===== src/rtl/locker_pkg.sv =====
// Shared types and widths for the locker code-entry controller.
// The helper gives the packed width of a DIGITS-long nibble password.
package locker_pkg;

  localparam int unsigned KEY_W      = 4;
  localparam int unsigned CNT_W      = 3;
  localparam int unsigned TRY_W      = 3;
  localparam int unsigned MAX_DIGITS = 7;
  localparam int unsigned PW_MAX     = MAX_DIGITS * KEY_W;

  typedef enum logic [2:0] {
    StInit,
    StIdle,
    StEntry,
    StCheck,
    StOpen,
    StLockout
  } state_e;

  function automatic int unsigned pw_width(input int unsigned digits);
    return digits * KEY_W;
  endfunction

endpackage


===== src/rtl/locker_timer.sv =====
// Loadable down-counter: start loads the period, done is high in the last
// cycle of the period, so the period spans exactly LOCKOUT_CYCLES cycles after start.
module locker_timer #(
  parameter int unsigned LOCKOUT_CYCLES = 1000
) (
  input  logic clk,
  input  logic rst_n,
  input  logic start,
  output logic done
);

  localparam int unsigned CW = $clog2(LOCKOUT_CYCLES);

  logic [CW-1:0] cnt_q;
  logic          busy_q;

  always_ff @(posedge clk or negedge rst_n) begin
    if (!rst_n) begin
      cnt_q  <= '0;
      busy_q <= 1'b0;
    end else if (start) begin
      cnt_q  <= CW'(LOCKOUT_CYCLES - 1);
      busy_q <= 1'b1;
    end else if (busy_q) begin
      if (cnt_q == '0) begin
        busy_q <= 1'b0;
      end else begin
        cnt_q <= cnt_q - CW'(1);
      end
    end
  end

  assign done = busy_q && (cnt_q == '0);

endmodule


===== src/rtl/locker_fsm.sv =====
// Keypad code-entry controller driving the D_EN lock latch with a one-cycle
// enable pulse; counts failed attempts and enforces a timed lockout.
module locker_fsm
  import locker_pkg::*;
#(
  parameter int unsigned       DIGITS         = 4,
  parameter logic [PW_MAX-1:0] PASSWORD       = 28'h0002418,
  parameter int unsigned       MAX_TRIES      = 3,
  parameter int unsigned       LOCKOUT_CYCLES = 1000
) (
  input  logic             clk,
  input  logic             rst_n,
  input  logic             key_valid,
  input  logic [KEY_W-1:0] key_code,
  input  logic             key_enter,
  input  logic             key_clear,
  input  logic             lock_req,
  output logic             latch_c,
  output logic             latch_d,
  output logic             unlocked,
  output logic             alarm,
  output logic [CNT_W-1:0] digit_cnt,
  output logic [TRY_W-1:0] tries_left
);

  localparam int unsigned      PW       = pw_width(DIGITS);
  localparam logic [CNT_W-1:0] DIGITS_C = CNT_W'(DIGITS);
  localparam logic [TRY_W-1:0] TRIES_C  = TRY_W'(MAX_TRIES);

  state_e           state_q;
  logic [PW-1:0]    entry_q;
  logic [CNT_W-1:0] cnt_q;
  logic [TRY_W-1:0] tries_q;
  logic             ovf_q;
  logic             pend_q;
  logic             latch_c_q;
  logic             latch_d_q;
  logic             unlocked_q;
  logic             alarm_q;

  logic match;
  logic last_try;
  logic timer_start;
  logic timer_done;

  assign match       = (cnt_q == DIGITS_C) && !ovf_q && (entry_q == PASSWORD[PW-1:0]);
  assign last_try    = (tries_q <= TRY_W'(1));
  assign timer_start = (state_q == StCheck) && !match && last_try;

  locker_timer #(
    .LOCKOUT_CYCLES(LOCKOUT_CYCLES)
  ) u_timer (
    .clk  (clk),
    .rst_n(rst_n),
    .start(timer_start),
    .done (timer_done)
  );

  // pend_q marks a latch_c pulse owed one cycle after latch_d changed, so the
  // latch always sees a settled D before its enable.
  always_ff @(posedge clk or negedge rst_n) begin
    if (!rst_n) begin
      state_q    <= StInit;
      entry_q    <= '0;
      cnt_q      <= '0;
      tries_q    <= TRIES_C;
      ovf_q      <= 1'b0;
      pend_q     <= 1'b0;
      latch_c_q  <= 1'b0;
      latch_d_q  <= 1'b0;
      unlocked_q <= 1'b0;
      alarm_q    <= 1'b0;
    end else begin
      latch_c_q <= 1'b0;
      case (state_q)
        StInit: begin
          latch_d_q <= 1'b0;
          latch_c_q <= 1'b1;
          state_q   <= StIdle;
        end
        StIdle, StEntry: begin
          if (key_clear) begin
            entry_q <= '0;
            cnt_q   <= '0;
            ovf_q   <= 1'b0;
            state_q <= StIdle;
          end else if (key_enter) begin
            if (cnt_q != '0) begin
              state_q <= StCheck;
            end
          end else if (key_valid) begin
            entry_q <= PW'({entry_q, key_code});
            if (cnt_q == DIGITS_C) begin
              ovf_q <= 1'b1;
            end else begin
              cnt_q <= cnt_q + CNT_W'(1);
            end
            state_q <= StEntry;
          end
        end
        StCheck: begin
          entry_q <= '0;
          cnt_q   <= '0;
          ovf_q   <= 1'b0;
          if (match) begin
            state_q    <= StOpen;
            tries_q    <= TRIES_C;
            latch_d_q  <= 1'b1;
            unlocked_q <= 1'b1;
            pend_q     <= 1'b1;
          end else begin
            tries_q <= tries_q - TRY_W'(1);
            if (last_try) begin
              state_q <= StLockout;
              alarm_q <= 1'b1;
            end else begin
              state_q <= StIdle;
            end
          end
        end
        StOpen: begin
          // The same pend_q serves the open pulse and the relock pulse;
          // unlocked_q tells which one is being issued.
          if (pend_q) begin
            latch_c_q <= 1'b1;
            pend_q    <= 1'b0;
            if (!unlocked_q) begin
              state_q <= StIdle;
            end
          end else if (lock_req) begin
            latch_d_q  <= 1'b0;
            unlocked_q <= 1'b0;
            pend_q     <= 1'b1;
          end
        end
        StLockout: begin
          if (timer_done) begin
            state_q <= StIdle;
            alarm_q <= 1'b0;
            tries_q <= TRIES_C;
          end
        end
        default: state_q <= StInit;
      endcase
    end
  end

  assign latch_c    = latch_c_q;
  assign latch_d    = latch_d_q;
  assign unlocked   = unlocked_q;
  assign alarm      = alarm_q;
  assign digit_cnt  = cnt_q;
  assign tries_left = tries_q;

endmodule


===== config.mk =====
export PLATFORM = ihp-sg13g2
export DESIGN_NAME = locker_fsm
export DESIGN_NICKNAME = d
export VERILOG_FILES = /design/src/rtl/locker_pkg.sv /design/src/rtl/locker_timer.sv /design/src/rtl/locker_fsm.sv
export SDC_FILE = /design/constraint.sdc
export NUM_CORES = 1
export LEC_CHECK = 0
export BUFFER_PORTS_ARGS = -buffer_cell sg13g2_buf_2
export CAP_MARGIN = 20
export CORE_AREA = 18 18 119 122
export CTS_BUF_LIST = sg13g2_buf_4
export DETAILED_ROUTE_END_ITERATION = 10
export DIE_AREA = 0 0 137 140
export PLACE_DENSITY_LB_ADDON = 0.08
export SLEW_MARGIN = 20
export SYNTH_ARGS = -nofsm -noshare
export SYNTH_HDL_FRONTEND = slang
export SYNTH_SLANG_ARGS = --single-unit

===== constraint.sdc =====
create_clock -name clk -period 1.58 [get_ports clk]
set_input_delay 0.079 -clock clk [delete_from_list [all_inputs] [get_ports clk]]
set_output_delay 0.079 -clock clk [all_outputs]
set_load 0.1 [all_outputs]

==> results.cfg, run 1 <==
[worst_setup_path]
end_kind = flop
r2r_start = digit_cnt[1]
crit_fanout = 8
critPathKind = reg -> reg
cp_data_required_time_ns = 1.69
r2r_cells = 6
cp.arrival_ns = 1.37
reg2reg_to = u_timer.cnt_q[3]
r2r_slack_ns = 0.32
cp-endpoint = u_timer.cnt_q[3]
cp-start-kind = flop
crit_path_start = digit_cnt[1]

[synth]
syn_avg_cell_area_um2 = 16.5
yosysWarnings = 1
netlist_area_um2 = 4000
seq_area_frac_synth = 0.515
synth_fp_nets = 252
ys_types = 36
ys_seq_elements = 42
synthCells = 242

[power]
power_density_nw_per_um2 = 897
leakagePower_nw = 382
p_int_w = 0.00259
p_switching_w = 0.00129
pwr-share-clk = 0.121
switching_share = 0.332
seqPwrFrac = 0.559
irDropWorstVdd_uv = 5610
total_power_w = 0.00388
share_comb_of_total_power = 0.320

[timing]
drv_slew = 0
setup_tns_ns = 0
hold_ws_ns = 0.0163
slew_headroom = 0.903
worst_pin_slew_ns = 0.244
fin_crit_ns = 1.26
fin_worst_skew_ns = 0.00486
finalCritPeriodShare = 0.799
hold_violations = 0
drv_fanout = 0
grt_setup_unrepaired = no
fmax_mhz = 792
setup_viol = 0

[route]
drc = 0
metal4WireLength_um = 131
wl_metal2_um = 3210
drtAntennaViolNets = 0
route.metal3.wl_um = 2970
drtPass1Iterations = 4
wl_um = 6310
vias = 1763
routedWlPerCell_um = 21.9
drtIter0Drc = 100
viasPerCell = 6.12

[layout]
drive_above_1_share = 0.149
postLayoutCellArea_um2 = 4330
diodes = 0
area.growth.synth_to_final_pct = 8.26
nNetsFinal = 294
fillCellCount = 650

[hold_path]
hp-class = in -> reg

[global_route]
grt_use_total = 0.0493
overflow = 0
antenna_found_initial = 0
grt_pass1_wl_um = 10600
grt_start_max_net_pins = 9
grt_pass1_vias = 1844

[floorplan]
core_um2 = 10200
ios = 20
die_h_um = 140
rows = 27
die_area_um2 = 19200
die_w_um = 137
initial_core_util = 0.390
n_tap_cell = 0

[clock_network]
cts_tree = done
tritoncts.num_buffers = 9
path_clk_slew_ns = 0.05
clock-sinks = 42
cts_max_path_buffers = 2
htreeDepth = 3
root_buffer = buf_4
clk_latency_ns = 0.23

[outcome]
status = completed

[placed_design]
place_congestion = 0.461
io_buffers = 19
place_area_um2 = 4150
dpl.hpwl_um = 4680

[run]
maxCapViolations = 0
==> synthesized netlist by cell type <==
cell type / number / share of area
nor4_2: 2 / 0.011
or2_2: 1 / 0.0027
buf_2: 1 / 0.0023
inv_1: 26 / 0.035
xnor2_1: 1 / 0.0036
nor2_2: 1 / 0.0027
a21oi_1: 8 / 0.018
mux2_2: 1 / 0.0050
a22oi_1: 1 / 0.0027
or2_1: 1 / 0.0023
nor3_2: 3 / 0.012
nor3_1: 5 / 0.011
nand2b_1: 5 / 0.011
or4_1: 2 / 0.0073
buf_4: 3 / 0.011
nor2b_1: 4 / 0.0091
or3_2: 1 / 0.0036
and3_1: 1 / 0.0032
nand3b_1: 2 / 0.0064
and2_1: 6 / 0.014
nand3_1: 29 / 0.066
nand2b_2: 1 / 0.0036
a21oi_2: 1 / 0.0036
dfrbpq_1: 42 / 0.51
a21o_1: 4 / 0.013
o21ai_1: 37 / 0.084
or4_2: 1 / 0.0041
nand2_1: 19 / 0.034
mux2_1: 3 / 0.014
nand4_1: 8 / 0.022
or3_1: 2 / 0.0064
buf_8: 5 / 0.030
buf_1: 1 / 0.0018
nand2_2: 1 / 0.0027
nor4_1: 3 / 0.0082
nor2_1: 10 / 0.018
==> critical path, cell delays in order, from the launching register on <==
cell and delay, ns:
dfrbpq_1 0.23, nor2_1 0.10, nand4_1 0.16, or3_1 0.26, nand3_1 0.14, buf_2 0.16, and2_1 0.10
==> power groups by stage <==
stage	sequential, W	clock [W]	combinational (W)
detailed placement	0.00219	0	0.00125
finish	0.00217	0.000469	0.00124
global route	0.00221	0.000535	0.00138
CTS	0.00217	0.000490	0.00126
global placement	0.00219	0	0.00126
floorplan	0.00232	0	0.000919
==> registers in the layout, summed over array words and instances, names as in the netlist <==
signal,cells
entry_q,16
u_timer.cnt_q,10
digit_cnt,3
state_q,3
tries_left,3
alarm,1
latch_c,1
latch_d,1
ovf_q,1
pend_q,1
u_timer.busy_q,1
unlocked,1
==> per-stage QoR <==
step / setup slack [ns] / util / std cells
finish: 0.318 / 0.423 / 288
floorplan: 0.286 / - / 242
detailed placement: 0.313 / 0.405 / 272
global placement: 0.336 / 0.405 / 272
CTS: 0.287 / 0.423 / 288
global route: 0.119 / 0.423 / 288
==> what timing repair did <==
item | CTS | global route
resized for setup | 0 | 0
setup buffers | 0 | 0
hold buffers | 1 | 0
endpoints found under the setup margin | 0 | 0
hold endpoints to repair | 1 | 0
==> layout by cell type, fill, tap and decap left out, types with 3 or more instances in the layout <==
cell / instances
nand2_1: 19
nor4_1: 3
nor2_1: 10
and2_1: 6
nor3_1: 5
buf_4: 9
nand2b_1: 5
nor3_2: 3
nand4_1: 8
buf_2: 21
inv_1: 32
dfrbpq_1: 42
o21ai_1: 37
mux2_1: 3
buf_1: 19
a21oi_1: 8
a21o_1: 4
nor2b_1: 4
nand3_1: 29
==> cells by family (layout without fill, tap and decap cells) <==
group / count (synthesis) / in the layout / share of synthesized area
muxes: 4 / 4 / 0.0186
DFF: 42 / 42 / 0.515
AOI/OAI and AO/OA: 51 / 51 / 0.121
and+or+nand+nor: 108 / 108 / 0.262
xor gates and xnor gates: 1 / 1 / 0.00363
buffers and inverters: 36 / 82 / 0.0799
==> layout make-up <==
cell class	count	area, um2	area share
Sequential cell	42	2060	0.475
Multi-Input combinational cell	164	1620	0.374
Timing Repair Buffer	41	345	0.0797
Inverter	26	142	0.0327
Clock buffer	9	131	0.0302
Clock inverter	6	32.7	0.00755
==> per-layer routing <==
| layer | share of wire | vias to the layer above | track usage |
|---|---|---|---|
| Metal1 | - | 956 | - |
| Metal4 | 0.021 | 0 | 0 |
| Metal3 | 0.47 | 22 | 0.0786 |
| Metal2 | 0.51 | 785 | 0.125 |
| Metal5 | 0 | - | 0 |
==> worst min-delay path by stage <==
stage / endpoint / from / cells past startpoint / slack, ns
floorplan: alarm / rst_n / 0 / 0.18
global placement: entry_q[3] / key_code[3] / 3 / 0.24
detailed placement: entry_q[0] / key_code[0] / 3 / 0.25
CTS: entry_q[0] / key_code[0] / 3 / 0.002
global route: entry_q[2] / key_code[2] / 3 / 0.004
finish: entry_q[0] / key_code[0] / 3 / 0.02
Power figures use the tool's default switching activity.
==> inputs of run 2 (changes only) <==
Settings changed: ABC_AREA set to 1, CORE_AREA 18 18 119 122 to 18 18 117 120, DIE_AREA 0 0 137 140 to 0 0 135 138.
Clock period 1.58 ns to 1.1 ns, I/O delays scaled along.
==> results.cfg, run 2 <==
[synth]
ys_seq_elements = 42
yosysWarnings = 1
ys_types = 24
ys.flop_type = dfrbpq_1
syn_avg_cell_area_um2 = 15.1
synth_largest_area_cell = dfrbpq_1
yosys-top-cells-area = dfrbpq_1 (54%), nand2_1 (7.8%), nand3_1 (7.6%), o21ai_1 (5.7%), inv_1 (5.5%)
yosysTopAreaCellShare = 0.536
ys_top_cells_by_count = dfrbpq_1 (42), nand2_1 (41), inv_1 (39)
seq_area_frac_synth = 0.536
synthCells = 254
yosysMostFrequentCell = dfrbpq_1
synth_fp_nets = 264
netlist_area_um2 = 3840

[clock_network]
tritoncts.num_buffers = 9
cts_max_path_buffers = 2
clk_latency_ns = 0.23
cts_tree = done
clock-sinks = 42
htreeDepth = 3
path_clk_slew_ns = 0.05
root_buffer = buf_4

[timing]
grt_setup_unrepaired = yes
finalCritPeriodShare = 1.05
drv_slew = 0
slew_headroom = 0.912
finalWorstSetupSlack_ns = -0.0496
drv_fanout = 0
setup_viol = 29
fin_crit_ns = 1.15
setup_tns_ns = -0.662
fmax_mhz = 870
worst_pin_slew_ns = 0.219
fin_worst_skew_ns = 0.00480
hold_violations = 0

[global_route]
antenna_found_initial = 0
overflow = 0
grt_start_max_net_pins = 9
grt_use_total = 0.0523
grt_pass1_vias = 1972
grt_pass1_wl_um = 11100

[run]
maxCapViolations = 0

[worst_setup_path]
path_cells = nor3_2 -> nand4_1 -> nor3_2 -> nand2_1 -> nand2_2 -> nand2_2 -> inv_4 -> nand2_1 -> nand2_1
cp_data_required_time_ns = 1.21
end_kind = flop
cp_slowest_cell = dfrbpq_2
cpPeakStageDelay_ns = 0.19
cp-start-kind = flop
cp.arrival_ns = 1.26
path_common_cell = nand2_1
crit_fanout = 6
critPathKind = reg -> reg

[floorplan]
rows = 26
initial_core_util = 0.397
n_tap_cell = 0
die_w_um = 135
ios = 20
die_area_um2 = 18600
die_h_um = 138
core_um2 = 9670

[placed_design]
dpl.hpwl_um = 4920
dp.cells = 333
place_congestion = 0.453
dp_slack_ns = -0.0962
io_buffers = 19
place_area_um2 = 4530

[layout]
layout_commonest_cell = buf_1
post-route-util = 0.525
diodes = 0
fillCellCount = 582
largest_reg_flops = 16
area.growth.synth_to_final_pct = 32.3
stdcell_count = 368
reg_top3 = entry_q x16, u_timer.cnt_q x10
largest-register = entry_q
postLayoutCellArea_um2 = 5080
nNetsFinal = 374
drive_above_1_share = 0.261
final_cell_mix = buf_1 (63), inv_1 (42), dfrbpq_1 (34)

[route]
drtAntennaViolNets = 0
drtPass1Iterations = 4
routedWlPerCell_um = 18.4
viasPerCell = 5.25
drc = 0
vias = 1931
drtIter0Drc = 124
wl_um = 6780

[power]
leakagePower_nw = 311
power_density_nw_per_um2 = 1310
irDropWorstVdd_uv = 11200

[hold_path]
hp-class = in -> async

[outcome]
violations = setup timing
status = finished, violations left
-- run 2: critical path, delay by kind of cell, from the launching register on --
kind / cells / cell delay (ns)
AND/OR/NAND/NOR: 8 / 0.77
flip-flops: 1 / 0.19
buffers and inverters: 1 / 0.06
-- run 2: metal layers --
metal	global-route usage	wire length [um]
Metal4	0	95
Metal2	0.129	3820
Metal5	0	0
Metal3	0.0845	2870
-- run 2: kinds of logic (layout without fill, tap and decap cells) --
family	count (synthesis)	after routing	share of synthesized area
buffers and inverters	45	159	0.0681
DFF	42	42	0.536
AOI/OAI and AO/OA	41	41	0.104
and+or+nand+nor	117	117	0.258
xor gates and xnor gates	9	9	0.0340
-- run 2: cell type report --
type | count | area, um2 | share of cell area
Multi-Input combinational cell | 167 | 1640 | 0.324
Clock buffer | 9 | 131 | 0.0257
Clock inverter | 6 | 32.7 | 0.00643
Timing Repair Buffer | 103 | 958 | 0.189
Sequential cell | 42 | 2070 | 0.408
Inverter | 41 | 240 | 0.0472
-- run 2: final timing paths --
path,slack (ns),cells past startpoint,end,start
worst min-delay path,0.06,1,digit_cnt[1],rst_n
worst min register to register,0.30,2,entry_q[9],entry_q[5]
worst max register to register,-0.05,9,u_timer.cnt_q[5],u_timer.cnt_q[1]
worst max-delay path,-0.05,9,u_timer.cnt_q[5],u_timer.cnt_q[1]
max in group asynchronous,0.72,3,u_timer.cnt_q[2],rst_n
min in group clk,0.06,3,pend_q,lock_req
-- run 2: metrics by stage --
step / power (W) / hold WS, ns
after CTS: 0.00656 / 0.0559
after global routing: 0.00710 / 0.0374
after global placement: 0.00551 / 0.231
final: 0.00667 / 0.0577
after detailed placement: 0.00552 / 0.228
after floorplan: 0.00474 / 0.152
-- run 2: where the power goes --
group,total [W],switching (W),internal [W]
clock network,0.000671,0.000354,0.000317
logic,0.00288,0.00168,0.00120
registers,0.00312,0.000220,0.00290
-- run 2: repair_timing --
action | CTS | global route
endpoints found under the setup margin | 29 | 40
pin swaps | 10 | 15
setup buffers | 9 | 10
resized for setup | 25 | 17
hold buffers | 4 | 0
hold endpoints to repair | 4 | 0
==> inputs of run 3 (changes only) <==
Settings changed: CORE_AREA 18 18 117 120 to 18 18 120 123, DIE_AREA 0 0 135 138 to 0 0 138 141, SYNTH_HIERARCHICAL set to 1.
==> results.cfg, run 3 <==
[outcome]
status = finished, violations left
violations = setup timing

[floorplan]
n_tap_cell = 0
die_w_um = 138
die_area_um2 = 19500
ios = 20
rows = 27
initial_core_util = 0.390
die_h_um = 141
core_um2 = 10400

[timing]
grt_setup_unrepaired = yes
worst_pin_slew_ns = 0.260
fin_worst_skew_ns = 0.00673
setup_tns_ns = -1.24
finalCritPeriodShare = 1.16
slew_headroom = 0.896
hold_violations = 0
drv_slew = 0
hold_ws_ns = 0.0670
finalWorstSetupSlack_ns = -0.181
drv_fanout = 0
fmax_mhz = 780
setup_viol = 15
fin_crit_ns = 1.28

[layout]
nNetsFinal = 384
layout_commonest_cell = buf_1
final_cell_mix = buf_1 (58), nand2_1 (48), nand2_2 (40)
drive_above_1_share = 0.311
reg_top3 = entry_q x16, u_timer/cnt_q x10
largest-register = entry_q
diodes = 0
area.growth.synth_to_final_pct = 29.0
fillCellCount = 646
largest_reg_flops = 16

[synth]
synth_largest_area_cell = dfrbpq_1
synth_xor_area_frac = 0.00717
yosysTopAreaCellShare = 0.508
yosys-top-cells-area = dfrbpq_1 (51%), nand2_1 (12%), nand3_1 (8.7%), nand2_2 (6.2%), nor2_1 (4.1%)
ys_seq_elements = 42
netlist_area_um2 = 4050
seq_area_frac_synth = 0.508
synth_comb_area_leader = simple AND/OR/NAND/NOR gates
synth-compound-area-share = 0.0385
ys.flop_type = dfrbpq_1
syn_avg_cell_area_um2 = 15.0
yosysMostFrequentCell = nand2_1
synthCells = 270
ys_top_cells_by_count = nand2_1 (65), dfrbpq_1 (42), nand3_1 (39)
ys_types = 28
synthSimpleGateAreaFrac = 0.378
synth_fp_nets = 280
synth_mux_area_frac = 0
yosysWarnings = 4

[global_route]
grtUsagemetal2 = 0.146
antenna_found_initial = 0
grt_pass1_vias = 2076
overflow = 0
grt_busiest_layer = Metal2
grt_pass1_wl_um = 11800
globalRoutemetal4Util = 0
grt_util_metal3 = 0.0784
grt_use_total = 0.0536
grt_start_max_net_pins = 9

[route]
vias = 1959
wl_um = 7080
viasPerCell = 5.17
metal4WireLength_um = 7
drc = 0
route.metal3.wl_um = 2940
routedWlPerCell_um = 18.7
drtAntennaViolNets = 0
drtPass1Iterations = 4
wl_metal2_um = 4140
drtIter0Drc = 65

[clock_network]
path_clk_slew_ns = 0.05
tritoncts.num_buffers = 9
clk_latency_ns = 0.23
htreeDepth = 3
clock-sinks = 42
cts_max_path_buffers = 2
cts_tree = done
root_buffer = buf_4

[power]
irDropWorstVdd_uv = 13700
p_switching_w = 0.00250
share_comb_of_total_power = 0.458
pwr-share-clk = 0.096
p_int_w = 0.00471
switching_share = 0.347
power_density_nw_per_um2 = 1380
seqPwrFrac = 0.446
leakagePower_nw = 349

[worst_setup_path]
cp_data_required_time_ns = 1.22
crit_fanout = 3
r2r_start = u_timer/cnt_q[0]
path_cells = nor2_2 -> nand3_1 -> nor3_2 -> nand2_2 -> nor3_2 -> and2_2 -> nor2_2 -> nor2_2 -> nor2b_2 -> nand2_2 -> nand2_1 -> nand2_1
crit_path_start = u_timer/cnt_q[0]
cp.arrival_ns = 1.40
cp_slowest_cell = dfrbpq_2
critPathKind = reg -> reg
cpPeakStageDelay_ns = 0.19
path_common_cell = nor2_2
cp-start-kind = flop
end_kind = flop

[placed_design]
dpl.hpwl_um = 5250
place_congestion = 0.461
io_buffers = 19

[hold_path]
hp-start = key_clear
hp-class = in -> reg

[run]
maxCapViolations = 0
-- run 3: power groups by stage --
stage	combinational [W]	clock (W)	sequential, W
2_1_floorplan	0.00166	0	0.00366
3_3_place_gp	0.00289	0	0.00323
3_5_place_dp	0.00288	0	0.00325
4_1_cts	0.00295	0.000726	0.00321
5_1_grt	0.00362	0.000792	0.00327
6_report	0.00330	0.000695	0.00322
-- run 3: logic make-up (layout without fill, tap and decap cells) --
family                 Yosys count  after routing
AO/OA/AOI/OAI                   17             17
XOR/XNOR                         2              2
buffers and inverters           32            141
flip-flops                      42             42
AND/OR/NAND/NOR                177            177
-- run 3: worst max-delay path: cells and delay by family, from the launching register on --
family        cells  cell delay [ns]
flops             1             0.19
simple gates     12             0.97
-- run 3: what timing repair did --
item,4_1_cts,5_1_grt
endpoints found under the setup margin,16,39
hold endpoints to repair,4,0
gates cloned,0,0
hold buffers,4,0
pin swaps,11,9
resized for setup,7,31
setup buffers,17,6
-- run 3: per-layer routing --
layer,vias up,share of wire
Metal5,-,0
Metal4,0,0.00099
Metal3,5,0.41
Metal2,840,0.58
Metal1,1114,-
-- run 3: final cells by class --
class                      count  area (um2)  share of cell area
clock buffer                   9         131              0.0250
clock inverter                 7        38.1             0.00729
multi-input combinational    196        1820               0.349
inverter                      26         169              0.0323
timing repair buffer          99         992               0.190
sequential                    42        2070               0.397
-- run 3: worst paths after layout --
check | endpoint | slack [ns] | cells after the start
max | state_q[0] | -0.18 | 12
min | entry_q[4] | 0.07 | 4
max reg2reg | state_q[0] | -0.18 | 12
min reg2reg | alarm | 0.29 | 2
max in group asynchronous | tries_left[0] | 0.68 | 3
min in group asynchronous | entry_q[3] | 0.08 | 1
-- run 3: stage by stage --
stage | util | power (W) | setup WS [ns] | area [um2] | cells
floorplan | - | 0.00532 | -0.252 | 4120 | 270
global placement | 0.455 | 0.00613 | -0.201 | 4720 | 348
detailed placement | 0.455 | 0.00612 | -0.256 | 4720 | 348
CTS | 0.486 | 0.00689 | -0.193 | 5050 | 378
global route | 0.503 | 0.00768 | -0.300 | 5220 | 379
finish | 0.503 | 0.00722 | -0.181 | 5220 | 379
